`src/rtl/ram_reader.sv`:
```
// ram_reader -- read-side master for a single-port RAM.
//
// On a start command the block walks `count` consecutive RAM addresses,
// beginning at `start_address`. The address wraps modulo 2**ADDRESS_BITS.
// The words read are emitted on a valid/ready stream. A 2-entry output FIFO
// absorbs the RAM's 1-cycle registered read latency and downstream
// back-pressure, so the block sustains one word per cycle while out_ready is
// held high.
//
// Ports:
//   clk            rising-edge clock
//   reset          asynchronous, active-high reset
//   start          command strobe, sampled only while idle
//   start_address  first address of the block
//   count          words to read, 0..2**ADDRESS_BITS (0 is ignored)
//   busy           high while a block is in progress (registered)
//   done           one-cycle pulse after the last word is accepted
//   ram_enable     RAM write enable, tied low (read-only master)
//   ram_address    address presented to the RAM
//   ram_data_out   RAM read data, valid one cycle after the address is sampled
//   out_valid      out_data holds a word
//   out_ready      consumer accepts the word when out_valid && out_ready
//   out_data       stream data (FIFO head)
module ram_reader #(
  parameter int ADDRESS_BITS = 6,
  parameter int DATA_BITS    = 8
) (
  input  logic                    clk,
  input  logic                    reset,
  input  logic                    start,
  input  logic [ADDRESS_BITS-1:0] start_address,
  input  logic [ADDRESS_BITS:0]   count,
  output logic                    busy,
  output logic                    done,
  output logic                    ram_enable,
  output logic [ADDRESS_BITS-1:0] ram_address,
  input  logic [DATA_BITS-1:0]    ram_data_out,
  output logic                    out_valid,
  input  logic                    out_ready,
  output logic [DATA_BITS-1:0]    out_data
);

  typedef enum logic [1:0] {
    S_IDLE,   // waiting for a start command
    S_READ,   // reads remain to be issued
    S_DRAIN   // all reads issued; waiting for the FIFO and in-flight read to empty
  } state_e;

  state_e                  state_q, state_d;
  logic [ADDRESS_BITS-1:0] addr_q, addr_d;
  logic [ADDRESS_BITS:0]   issue_left_q, issue_left_d;
  logic [ADDRESS_BITS:0]   words_left_q, words_left_d;
  logic                    inflight_q, inflight_d;
  logic                    busy_q, busy_d;
  logic                    done_q, done_d;

  // Two-entry FIFO. When the FIFO is full, rd_ptr_q equals wr_ptr_q.
  logic [DATA_BITS-1:0]    fifo_q [2];
  logic                    rd_ptr_q, rd_ptr_d;
  logic                    wr_ptr_q, wr_ptr_d;
  logic [1:0]              occ_q, occ_d;

  logic                    push;
  logic                    pop;
  logic                    issue;
  logic [2:0]              pending;

  assign ram_enable  = 1'b0;
  assign ram_address = addr_q;
  assign out_valid   = (occ_q != 2'd0);
  assign out_data    = fifo_q[rd_ptr_q];
  assign busy        = busy_q;
  assign done        = done_q;

  // A read issued at the previous edge returns its data now.
  assign push    = inflight_q;
  assign pop     = out_valid && out_ready;
  // Words held in the FIFO plus the read in flight. A new read is issued
  // only if its word is guaranteed a FIFO slot when it returns. That is the
  // case when pending - pop < 2, rewritten here as pending < 2 + pop.
  assign pending = {1'b0, occ_q} + {2'b00, inflight_q};
  assign issue   = (state_q == S_READ) && (pending < (3'd2 + {2'b00, pop}));

  always_comb begin
    // NOTE: every variable gets a default first, so no path through the
    // case statement leaves a value unassigned and no latch is inferred.
    state_d      = state_q;
    addr_d       = addr_q;
    issue_left_d = issue_left_q;
    words_left_d = words_left_q;
    inflight_d   = issue;
    done_d       = 1'b0;
    occ_d        = occ_q + {1'b0, push} - {1'b0, pop};
    rd_ptr_d     = rd_ptr_q ^ pop;
    wr_ptr_d     = wr_ptr_q ^ push;

    unique case (state_q)
      S_IDLE: begin
        if (start && (count != '0)) begin
          addr_d       = start_address;
          issue_left_d = count;
          words_left_d = count;
          state_d      = S_READ;
        end
      end
      S_READ: begin
        if (issue) begin
          addr_d       = addr_q + ADDRESS_BITS'(1);
          issue_left_d = issue_left_q - (ADDRESS_BITS + 1)'(1);
          if (issue_left_q == (ADDRESS_BITS + 1)'(1)) state_d = S_DRAIN;
        end
      end
      S_DRAIN: ;
      default: state_d = S_IDLE;
    endcase

    // The block completes when its last word handshakes. The same edge
    // returns the FSM to idle, so a new start is accepted while done is high.
    if (pop && (state_q != S_IDLE)) begin
      words_left_d = words_left_q - (ADDRESS_BITS + 1)'(1);
      if (words_left_q == (ADDRESS_BITS + 1)'(1)) begin
        state_d = S_IDLE;
        done_d  = 1'b1;
      end
    end

    busy_d = (state_d != S_IDLE);
  end

  // NOTE: sequential state uses non-blocking assignments only, so every
  // register samples the values from before the clock edge.
  always_ff @(posedge clk or posedge reset) begin
    if (reset) begin
      state_q      <= S_IDLE;
      addr_q       <= '0;
      issue_left_q <= '0;
      words_left_q <= '0;
      inflight_q   <= 1'b0;
      busy_q       <= 1'b0;
      done_q       <= 1'b0;
      rd_ptr_q     <= 1'b0;
      wr_ptr_q     <= 1'b0;
      occ_q        <= 2'd0;
    end else begin
      state_q      <= state_d;
      addr_q       <= addr_d;
      issue_left_q <= issue_left_d;
      words_left_q <= words_left_d;
      inflight_q   <= inflight_d;
      busy_q       <= busy_d;
      done_q       <= done_d;
      rd_ptr_q     <= rd_ptr_d;
      wr_ptr_q     <= wr_ptr_d;
      occ_q        <= occ_d;
    end
  end

  // NOTE: the FIFO storage is cleared on reset so that out_data reads 0 after
  // reset. The two entries cost little to reset.
  always_ff @(posedge clk or posedge reset) begin
    if (reset) begin
      fifo_q[0] <= '0;
      fifo_q[1] <= '0;
    end else if (push) begin
      fifo_q[wr_ptr_q] <= ram_data_out;
    end
  end

endmodule
```
`config.mk`:
```
export PLATFORM = ihp-sg13g2
export DESIGN_NAME = ram_reader
export DESIGN_NICKNAME = d
export VERILOG_FILES = /design/src/rtl/ram_reader.sv
export SDC_FILE = /design/constraint.sdc
export NUM_CORES = 1
export LEC_CHECK = 0
export BUFFER_PORTS_ARGS = -buffer_cell sg13g2_buf_2
export CAP_MARGIN = 20
export CELL_PAD_IN_SITES_DETAIL_PLACEMENT = 1
export CELL_PAD_IN_SITES_GLOBAL_PLACEMENT = 2
export CORE_ASPECT_RATIO = 0.9
export CORE_MARGIN = 17
export CORE_UTILIZATION = 41
export DETAILED_ROUTE_END_ITERATION = 12
export PLACE_DENSITY_LB_ADDON = 0.1
export SLEW_MARGIN = 20
export SYNTH_ARGS = -nofsm -noshare
export SYNTH_HDL_FRONTEND = slang
export SYNTH_SLANG_ARGS = --single-unit
```
`constraint.sdc`:
```
create_clock -name clk -period 2.1 [get_ports clk]
set_clock_uncertainty 0.2 [all_clocks]
set_input_delay 0.42 -clock clk [delete_from_list [all_inputs] [get_ports clk]]
set_output_delay 0.42 -clock clk [all_outputs]
set_load 0.005 [all_outputs]
```
==> flow_summary.ini, run 1 <==
[outcome]
status = complete, no violations

[clocking]
clockBufferDepth = 2
cts_resized = 0
cts.sinks = 45
cts_buffers = 9
htree_num_levels = 3
tritoncts = done
clock_latency_ps = 240
cts_hold_buf = 0
cts_setup_buffers = 0
path_clk_slew_ps = 50
cts-root-buf = buf_4

[floorplanning]
ios = 43
core_area_sq_mm = 0.01012
start_util_pct = 42.19
fp-row-count = 25
nWellTaps = 0
dieHeight_microns = 130.8
die-width_microns = 141.5
die_area_sq_mm = 0.01851

[worst_setup_path]
crit_path_max_incr_delay_ps = 210
worstPathArrival_ps = 1520
crit_buf_inv = 3
worstPathCellList = buf_2, nor4_2, nand2_2, a221oi_1, buf_1, buf_1, o21ai_1, o21ai_1
cpMaxStageDelayCell = buf_1
cp_max_fo = 8
crit_type = input port to flop
worst_path_dominant_cell_family = buffers and inverters
cp-end-kind = flop
startpoint_type = input port
worst_ep_required_time_ps = 2010

[routing]
wl_per_cell_microns = 26.93
drt_iter0_markers = 59
routed_wl_mm = 8.105
vias_per_cell = 6.103
num_vias = 1837
ant_nets = 0
drc = 0
dr.pass1.iters = 4

[synth]
avgSynthCellArea_sq_um = 17.63
ys_seq_area_share_pct = 51.66
synth-seq-cells = 45
synth_top_area_cell = dfrbpq_1
synth_area_leaders = dfrbpq_1, mux2_1, o21ai_1
yosysTopAreaCellShare_pct = 51.66
yosysUniqueCellTypes = 33
synth_warnings = 1
synth_nets = 267
synth_area_sq_mm = 0.004267
syn_inst = 242

[finish]
fin_area_sq_mm = 0.004766
n_antenna_cell = 0
drive_gt1_share_pct = 19.27
layout_commonest_cell = dfrbpq_1
syn2layout_area_growth_pct = 11.69
fillCellCount = 675
finalNetCount = 325
stdcell_count = 301
layout_common_cells = dfrbpq_1, buf_2, o21ai_1

[grt]
grt_max_degree = 9
grt_pass1_wl_mm = 12.97
grt_overflow = 0
antenna_found_initial = 0
grt_pass1_vias = 2058
grt_use_total_pct = 6.233

[place]
dp_hpwl_mm = 6.338
dp_slack_ps = 267.1
place_area_sq_mm = 0.004619
gp_congestion = 0.5052
placed_cells = 289
io_buffers = 41

[power]
cellLeakagePower_uw = 0.3350
peakVddDrop_mv = 2.821
powerDensity_mw_per_mm2 = 327.2
design_power_total_uw = 1559

[sta]
hold_viol_final = 0
rsz0062_at_grt = false
drv_slew = 0
fin_crit_ps = 1613
fmax_mhz = 620.1
worst_slack_ps = 487.4
drv_fanout = 0
finalSetupViolCount = 0
finalSetupTns_ps = 0
fin_crit_sh_pct = 76.79
worst_slew_pin_slew_ps = 379.9
slew_headroom_pct = 84.85

[worst_hold_path]
hold_class = flop to flop

[flow_run]
maxCapViolCount = 0
[worst reg2reg max path, stage by stage, from the launching register on]
cell and delay (ps):
dfrbpq_1 220, nand2b_1 120, buf_1 170, nor2_1 60, a221oi_1 130, buf_1 180, buf_1 210, o21ai_1 110
o21ai_1 50
[cell families (layout without fill, tap and decap cells)]
family | Yosys count | after routing | share of synthesized area (%)
xor gates and xnor gates | 3 | 3 | 1.020
AOI/OAI and AO/OA | 62 | 62 | 14.07
buffers and inverters | 24 | 83 | 5.145
DFF | 45 | 45 | 51.66
other | 1 | 1 | 0.1701
muxes | 24 | 24 | 10.20
and+or+nand+nor | 83 | 83 | 17.73
[cell usage after synthesis]
cell type / count
a221oi_1: 3
nor2b_1: 4
buf_16: 1
nor2_2: 1
buf_2: 3
buf_1: 6
nand3_1: 8
inv_1: 12
nor2b_2: 1
nor4_2: 2
or2_1: 3
mux2_1: 24
and3_1: 1
nand2_2: 2
xnor2_1: 2
a21o_1: 3
buf_4: 1
o21ai_1: 34
nor3_1: 13
nand2b_1: 6
nor4_1: 2
buf_8: 1
xor2_1: 1
and2_1: 7
dfrbpq_1: 45
nand2_1: 10
a22oi_1: 6
or4_1: 1
and4_1: 1
nand4_1: 2
a21oi_1: 16
tielo: 1
nor2_1: 19
[metal layers]
layer / vias up / GRT usage (%) / share of wire [%] / wire [microns]
Metal1: 1003 / - / - / -
Metal5: - / 0 / 0 / 0
Metal2: 832 / 14.17 / 51 / 4134
Metal3: 2 / 11.03 / 49 / 3952
Metal4: 0 / 0 / 0.22 / 18
[area by class of cell]
class / count / area, sq um / area share [%]
repair buffers: 59 / 506.2 / 10.62
multi-input cells: 172 / 1836 / 38.52
flip-flops and latches: 45 / 2205 / 46.25
inverters: 12 / 65.32 / 1.370
clock inverters: 3 / 16.33 / 0.3426
tie cells: 1 / 7.258 / 0.1523
clock buffers: 9 / 130.6 / 2.741
[through the flow]
stage | hold slack (ps) | util (%)
finish | 83.72 | 47.12
global route | 102.6 | 47.12
CTS | 89.67 | 47.12
detailed placement | 74.82 | 45.67
global placement | 65.95 | 45.67
floorplan | 56.55 | -
[path summary, 6_finish.rpt]
check,start,endpoint,slack [ps],cells after the start
worst max register to register,state_q[1],ram_address[5],520,8
worst max-delay path,count[5],ram_address[5],490,8
max in group asynchronous,reset,rd_ptr_q,950,4
worst min register to register,rd_ptr_q,rd_ptr_q,80,1
min in group asynchronous,reset,fifo_q[8],320,2
worst min-delay path,rd_ptr_q,rd_ptr_q,80,1
[where the power goes]
| group | switching, uW | internal (uW) |
|---|---|---|
| combinational | 27.9 | 30.2 |
| sequential | 4.92 | 1140 |
| clock | 194 | 162 |
| total | 227 | 1330 |
[registers in the layout, indices dropped and copies added (netlist names)]
register	cells
fifo_q	16
issue_left_q	7
words_left_q	7
ram_address	6
occ_q	2
state_q	2
busy	1
done	1
inflight_q	1
rd_ptr_q	1
wr_ptr_q	1
Power figures use the tool's default switching activity.
==> run 2: changes to the inputs <==
--- a/config.mk
+++ b/config.mk
@@ -5,13 +5,14 @@
 export SDC_FILE = /design/constraint.sdc
 export NUM_CORES = 1
 export LEC_CHECK = 0
+export ABC_AREA = 1
 export BUFFER_PORTS_ARGS = -buffer_cell sg13g2_buf_2
 export CAP_MARGIN = 20
 export CELL_PAD_IN_SITES_DETAIL_PLACEMENT = 1
 export CELL_PAD_IN_SITES_GLOBAL_PLACEMENT = 2
 export CORE_ASPECT_RATIO = 0.9
 export CORE_MARGIN = 17
-export CORE_UTILIZATION = 41
+export CORE_UTILIZATION = 33
 export DETAILED_ROUTE_END_ITERATION = 12
 export PLACE_DENSITY_LB_ADDON = 0.1
 export SLEW_MARGIN = 20
==> constraint.sdc (replaced) <==
create_clock -name clk -period 1.39 [get_ports clk]
set_clock_uncertainty 0.2 [all_clocks]
set_input_delay 0.278 -clock clk [delete_from_list [all_inputs] [get_ports clk]]
set_output_delay 0.278 -clock clk [all_outputs]
set_load 0.005 [all_outputs]
==> run 2 against run 1 <==
Net effect:
- via count up 12%
- total power rose to 3.6 times the previous value
- setup slack worse by 400 ps
- largest cell class unchanged
- largest power group unchanged
==> flow_summary.ini, run 2 <==
[outcome]
status = complete, no violations

[clocking]
cts_hold_buf = 0
cts-root-buf = buf_4
cts.sinks = 45
cts_buffers = 9
tritoncts = done
clock_latency_ps = 230
htree_num_levels = 3
path_clk_slew_ps = 50
clockBufferDepth = 2

[synth]
synth_most_common_cell = nand2_1
ys.flop_type = dfrbpq_1
yosysTopAreaCellShare_pct = 50.06
synth_warnings = 1
yosysUniqueCellTypes = 27
avgSynthCellArea_sq_um = 14.73
synth_area_sq_mm = 0.004404
ys_seq_area_share_pct = 50.06
synth_area_leaders = dfrbpq_1, nand2_1, o21ai_1
synth_nets = 324
syn_inst = 299
synth-seq-cells = 45
synthTopCellsByCount = nand2_1, dfrbpq_1, o21ai_1
synth_top_area_cell = dfrbpq_1

[worst_setup_path]
r2r_end = words_left_q[2]
worstPathArrival_ps = 830
cp-end-kind = primary output
startpoint_type = flop
crit_start = rd_ptr_q
r2r_slack_ps = 180
cp_max_fo = 6
ff2ff_path_depth = 8
crit_type = flop to primary output
crit-reg2reg-launch = state_q[1]
worst_ep_required_time_ps = 910

[sta]
fmax_mhz = 765.4
drv_slew = 0
fin_crit_ps = 1307
slew_headroom_pct = 90.41
hold_viol_final = 0
finalSetupTns_ps = 0
worst_slew_pin_slew_ps = 240.4
rsz0062_at_grt = false
drv_fanout = 0
finalSetupViolCount = 0
fin_crit_sh_pct = 93.99
whs_ps = 39.11

[grt]
grt_max_degree = 9
grt_pass1_wl_mm = 14.13
grt_pass1_vias = 2393
antenna_found_initial = 0
grt_use_total_pct = 5.556
grt_overflow = 0

[place]
gp_congestion = 0.4832
dp_hpwl_mm = 6.718
io_buffers = 41
place_area_sq_mm = 0.004932
placed_cells = 360

[finish]
finalNetCount = 396
stdcell_count = 372
largest_reg_flops = 16
layout_common_cells = nand2_1, dfrbpq_1, buf_2
layout_commonest_cell = nand2_1
reg_top3 = fifo_q x16, issue_left_q x7, words_left_q x7
drive_gt1_share_pct = 21.77
fin_area_sq_mm = 0.005080
n_antenna_cell = 0
syn2layout_area_growth_pct = 15.37
largest-register = fifo_q

[power]
cellLeakagePower_uw = 0.4738
peakVddDrop_mv = 14.55
design_power_total_uw = 5546
powerDensity_mw_per_mm2 = 1092

[routing]
ant_nets = 0
metal4_wirelength_microns = 21
metal2_length_mm = 4.491
wl_per_cell_microns = 22.66
num_vias = 2056
dr.pass1.iters = 4
drc = 0
vias_per_cell = 5.527
routed-wl-metal3_mm = 3.915
routed_wl_mm = 8.428
drt_iter0_markers = 96

[worst_hold_path]
hold_depth = 3
hold_class = input port to flop
hold_end = fifo_q[5]
min-delay-start = ram_data_out[5]

[floorplanning]
start_util_pct = 34.26
die-width_microns = 155.8
dieHeight_microns = 143.6
nWellTaps = 0
ios = 43
die_area_sq_mm = 0.02237
fp-row-count = 28
core_area_sq_mm = 0.01285

[flow_run]
maxCapViolCount = 0
-- run 2: worst max-delay path by stage --
| stage | endpoint | slack [ps] | cells past startpoint |
|---|---|---|---|
| after detailed placement | words_left_q[0] | -10 | 10 |
| final | out_data[6] | 80 | 3 |
| after global routing | out_data[5] | 5 | 3 |
| after global placement | words_left_q[0] | 10 | 10 |
| after CTS | out_data[6] | 3 | 3 |
| after floorplan | issue_left_q[4] | 230 | 9 |
-- run 2: report_power, final --
part	internal, uW	switching (uW)
sequential	2630	277
clock	245	299
combinational	956	1130
-- run 2: routing by layer --
| metal | vias up | part of all wire [%] | GRT usage (%) |
|---|---|---|---|
| Metal1 | 1137 | - | - |
| Metal3 | 5 | 46 | 9.728 |
| Metal5 | - | 0 | 0 |
| Metal2 | 914 | 53 | 12.83 |
| Metal4 | 0 | 0.25 | 0 |
-- run 2: timing repair --
action,4_1_cts,5_1_grt
setup buffers,0,0
setup endpoints to repair,0,6
resized for setup,0,1
-- run 2: cell type report --
type	instances	area (sq um)
timing repair buffer	69	618.7
tie	1	7.258
inverter	45	270.3
clock inverter	3	16.33
multi-input combinational	200	1831
clock buffer	9	130.6
fill	958	7773
sequential	45	2206
-- run 2: cell families after synthesis --
| kind of cell | count (synthesis) | share of synthesized area, % |
|---|---|---|
| other cells | 1 | 0.1648 |
| buf+inv | 53 | 8.200 |
| simple gates | 125 | 23.40 |
| compound gates | 61 | 12.90 |
| mux | 8 | 3.296 |
| flops | 45 | 50.06 |
| xor+xnor | 6 | 1.978 |
-- run 2: through the flow --
stage               setup WS (ps)  util (%)
floorplan                   231.5         -
global placement            11.21     38.37
detailed placement         -12.99     38.37
CTS                         3.080     39.51
global route                5.260     39.53
finish                      83.49     39.53
-- run 2: critical path, stage by stage, from the launching register on --
cell,delay [ps]
dfrbpq_2,220
buf_4,130
mux2_1,170
buf_2,80
==> run 3: changes to the inputs <==
--- a/config.mk
+++ b/config.mk
@@ -12,7 +12,7 @@
 export CELL_PAD_IN_SITES_GLOBAL_PLACEMENT = 2
 export CORE_ASPECT_RATIO = 0.9
 export CORE_MARGIN = 17
-export CORE_UTILIZATION = 33
+export CORE_UTILIZATION = 36
 export DETAILED_ROUTE_END_ITERATION = 12
 export PLACE_DENSITY_LB_ADDON = 0.1
 export SLEW_MARGIN = 20
==> constraint.sdc (replaced) <==
create_clock -name clk -period 1.4 [get_ports clk]
set_clock_uncertainty 0.2 [all_clocks]
set_input_delay 0.28 -clock clk [delete_from_list [all_inputs] [get_ports clk]]
set_output_delay 0.28 -clock clk [all_outputs]
set_load 0.005 [all_outputs]
==> run 3 against run 2 <==
Net effect:
- routed wire length decreased by 0.36%
- combinational power decreased by 2%
- cell count increased by 1.1%
- cell area increased by 0.32%
- register-to-register slack got worse by 60 ps
- first-iteration DRC count decreased by 25%
- utilization increased by 3.5 points
- clock power decreased by 3%
- sequential share of layout area decreased by 0.14 points
- total power decreased by 1.3%
==> flow_summary.ini, run 3 (synthesis gave the netlist of run 2 again) <==
[routing]
ant_nets = 0
dr.pass1.iters = 4
wl_per_cell_microns = 22.34
routed-wl-metal3_mm = 3.900
drt_iter0_markers = 72
routed_wl_mm = 8.398
num_vias = 2069
metal2_length_mm = 4.431
vias_per_cell = 5.503
metal4_wirelength_microns = 66
drc = 0

[finish]
reg_top3 = fifo_q x16, issue_left_q x7, words_left_q x7
layout_commonest_cell = nand2_1
largest_reg_flops = 16
syn2layout_area_growth_pct = 15.74
stdcell_count = 376
largest-register = fifo_q
finalNetCount = 400
fin_util_pct = 42.99
fin_area_sq_mm = 0.005097
drive_gt1_share_pct = 22.61
layout_common_cells = nand2_1, buf_2, dfrbpq_1
n_antenna_cell = 0

[sta]
drv_slew = 0
slew_headroom_pct = 91.25
hold_viol_final = 0
fin_crit_sh_pct = 92.03
rsz0062_at_grt = false
fin_crit_ps = 1288
finalSetupTns_ps = 0
finalSetupViolCount = 0
drv_fanout = 0
fmax_mhz = 776.1
worst_slew_pin_slew_ps = 219.3

[worst_setup_path]
worst_ep_required_time_ps = 920
worstPathCellList = buf_8, mux2_1, buf_2
crit-reg2reg-launch = occ_q[0]
cpMaxStageDelayCell = dfrbpq_1
cp_max_fo = 8
cp-end-kind = primary output
r2r_end = issue_left_q[3]
worstPathArrival_ps = 810
crit_buf_inv = 2
r2r_slack_ps = 120
crit_type = flop to primary output
worst_path_dominant_cell_family = flip-flops
ff2ff_path_depth = 9
crit_path_max_incr_delay_ps = 220
startpoint_type = flop

[clocking]
cts.sinks = 45
cts-root-buf = buf_4
cts_hold_buf = 0
cts_buffers = 9
htree_num_levels = 3
clock_latency_ps = 230
path_clk_slew_ps = 50
tritoncts = done
clockBufferDepth = 2

[worst_hold_path]
min-delay-start = ram_data_out[4]
hold_class = input port to flop
hold_depth = 3
hold_end = fifo_q[4]

[floorplanning]
core_area_sq_mm = 0.01186
start_util_pct = 37.14
fp-row-count = 27
die_area_sq_mm = 0.02092
nWellTaps = 0
die-width_microns = 150.6
dieHeight_microns = 138.9
ios = 43

[grt]
antenna_found_initial = 0
grt_overflow = 0
grt_pass1_wl_mm = 13.64
grt_pass1_vias = 2279
grt_use_total_pct = 5.690
grt_max_degree = 9

[place]
io_buffers = 41
gp_congestion = 0.4713
placed_cells = 362
place_area_sq_mm = 0.004917
dp_hpwl_mm = 6.665

[power]
cellLeakagePower_uw = 0.4067
powerDensity_mw_per_mm2 = 1074
peakVddDrop_mv = 24.02

[outcome]
status = complete, no violations

[flow_run]
maxCapViolCount = 0
[run 3: cell types whose count changed in the layout (fill, tap and decap cells not counted), sizes merged]
cell / delta
buf: +4
[run 3: through the flow]
stage / hold WS [ps] / total power, uW / setup WS (ps)
after floorplan: 56.59 / 4302 / 239.5
after global placement: 67.27 / 4903 / 1.822
after detailed placement: 71.18 / 4955 / -123.2
after CTS: 25.31 / 5509 / 14.43
after global routing: 27.54 / 5916 / 7.450
final: 39.73 / 5475 / 111.5
[run 3: layout make-up]
class | instances | area (sq um)
Fill cell | 885 | 6759
Sequential cell | 45 | 2206
Multi-Input combinational cell | 200 | 1831
Timing Repair Buffer | 73 | 635.0
Inverter | 45 | 270.3
Clock buffer | 9 | 130.6
Clock inverter | 3 | 16.33
Tie cell | 1 | 7.258
[run 3: worst max path at each step]
| stage | cells past startpoint | slack, ps | end | from |
|---|---|---|---|---|
| 2_1_floorplan | 9 | 240 | issue_left_q[4] | count[4] |
| 3_3_place_gp | 10 | 2 | issue_left_q[3] | count[6] |
| 3_5_place_dp | 11 | -120 | issue_left_q[3] | count[6] |
| 4_1_cts | 9 | 10 | issue_left_q[3] | state_q[0] |
| 5_1_grt | 9 | 7 | issue_left_q[3] | state_q[0] |
| 6_report | 3 | 110 | out_data[2] | rd_ptr_q |
[run 3: power breakdown]
part / internal (uW) / switching (uW) / total, uW
clock: 243 / 285 / 528
sequential: 2620 / 281 / 2900
combinational: 902 / 1150 / 2050
[run 3: repair_timing]
item                       in CTS  in global routing
setup buffers                   0                  2
setup endpoints to repair       0                 13
resized for setup               0                  4
[run 3: layer usage]
metal | GRT usage [%] | part of all wire, %
Metal5 | 0 | 0
Metal4 | 0 | 0.79
Metal3 | 10.02 | 46
Metal2 | 12.99 | 53
[run 3: worst min-delay path, cell delays in order]
cell and delay, ps:
buf_2 60, inv_1 40, o21ai_1 60
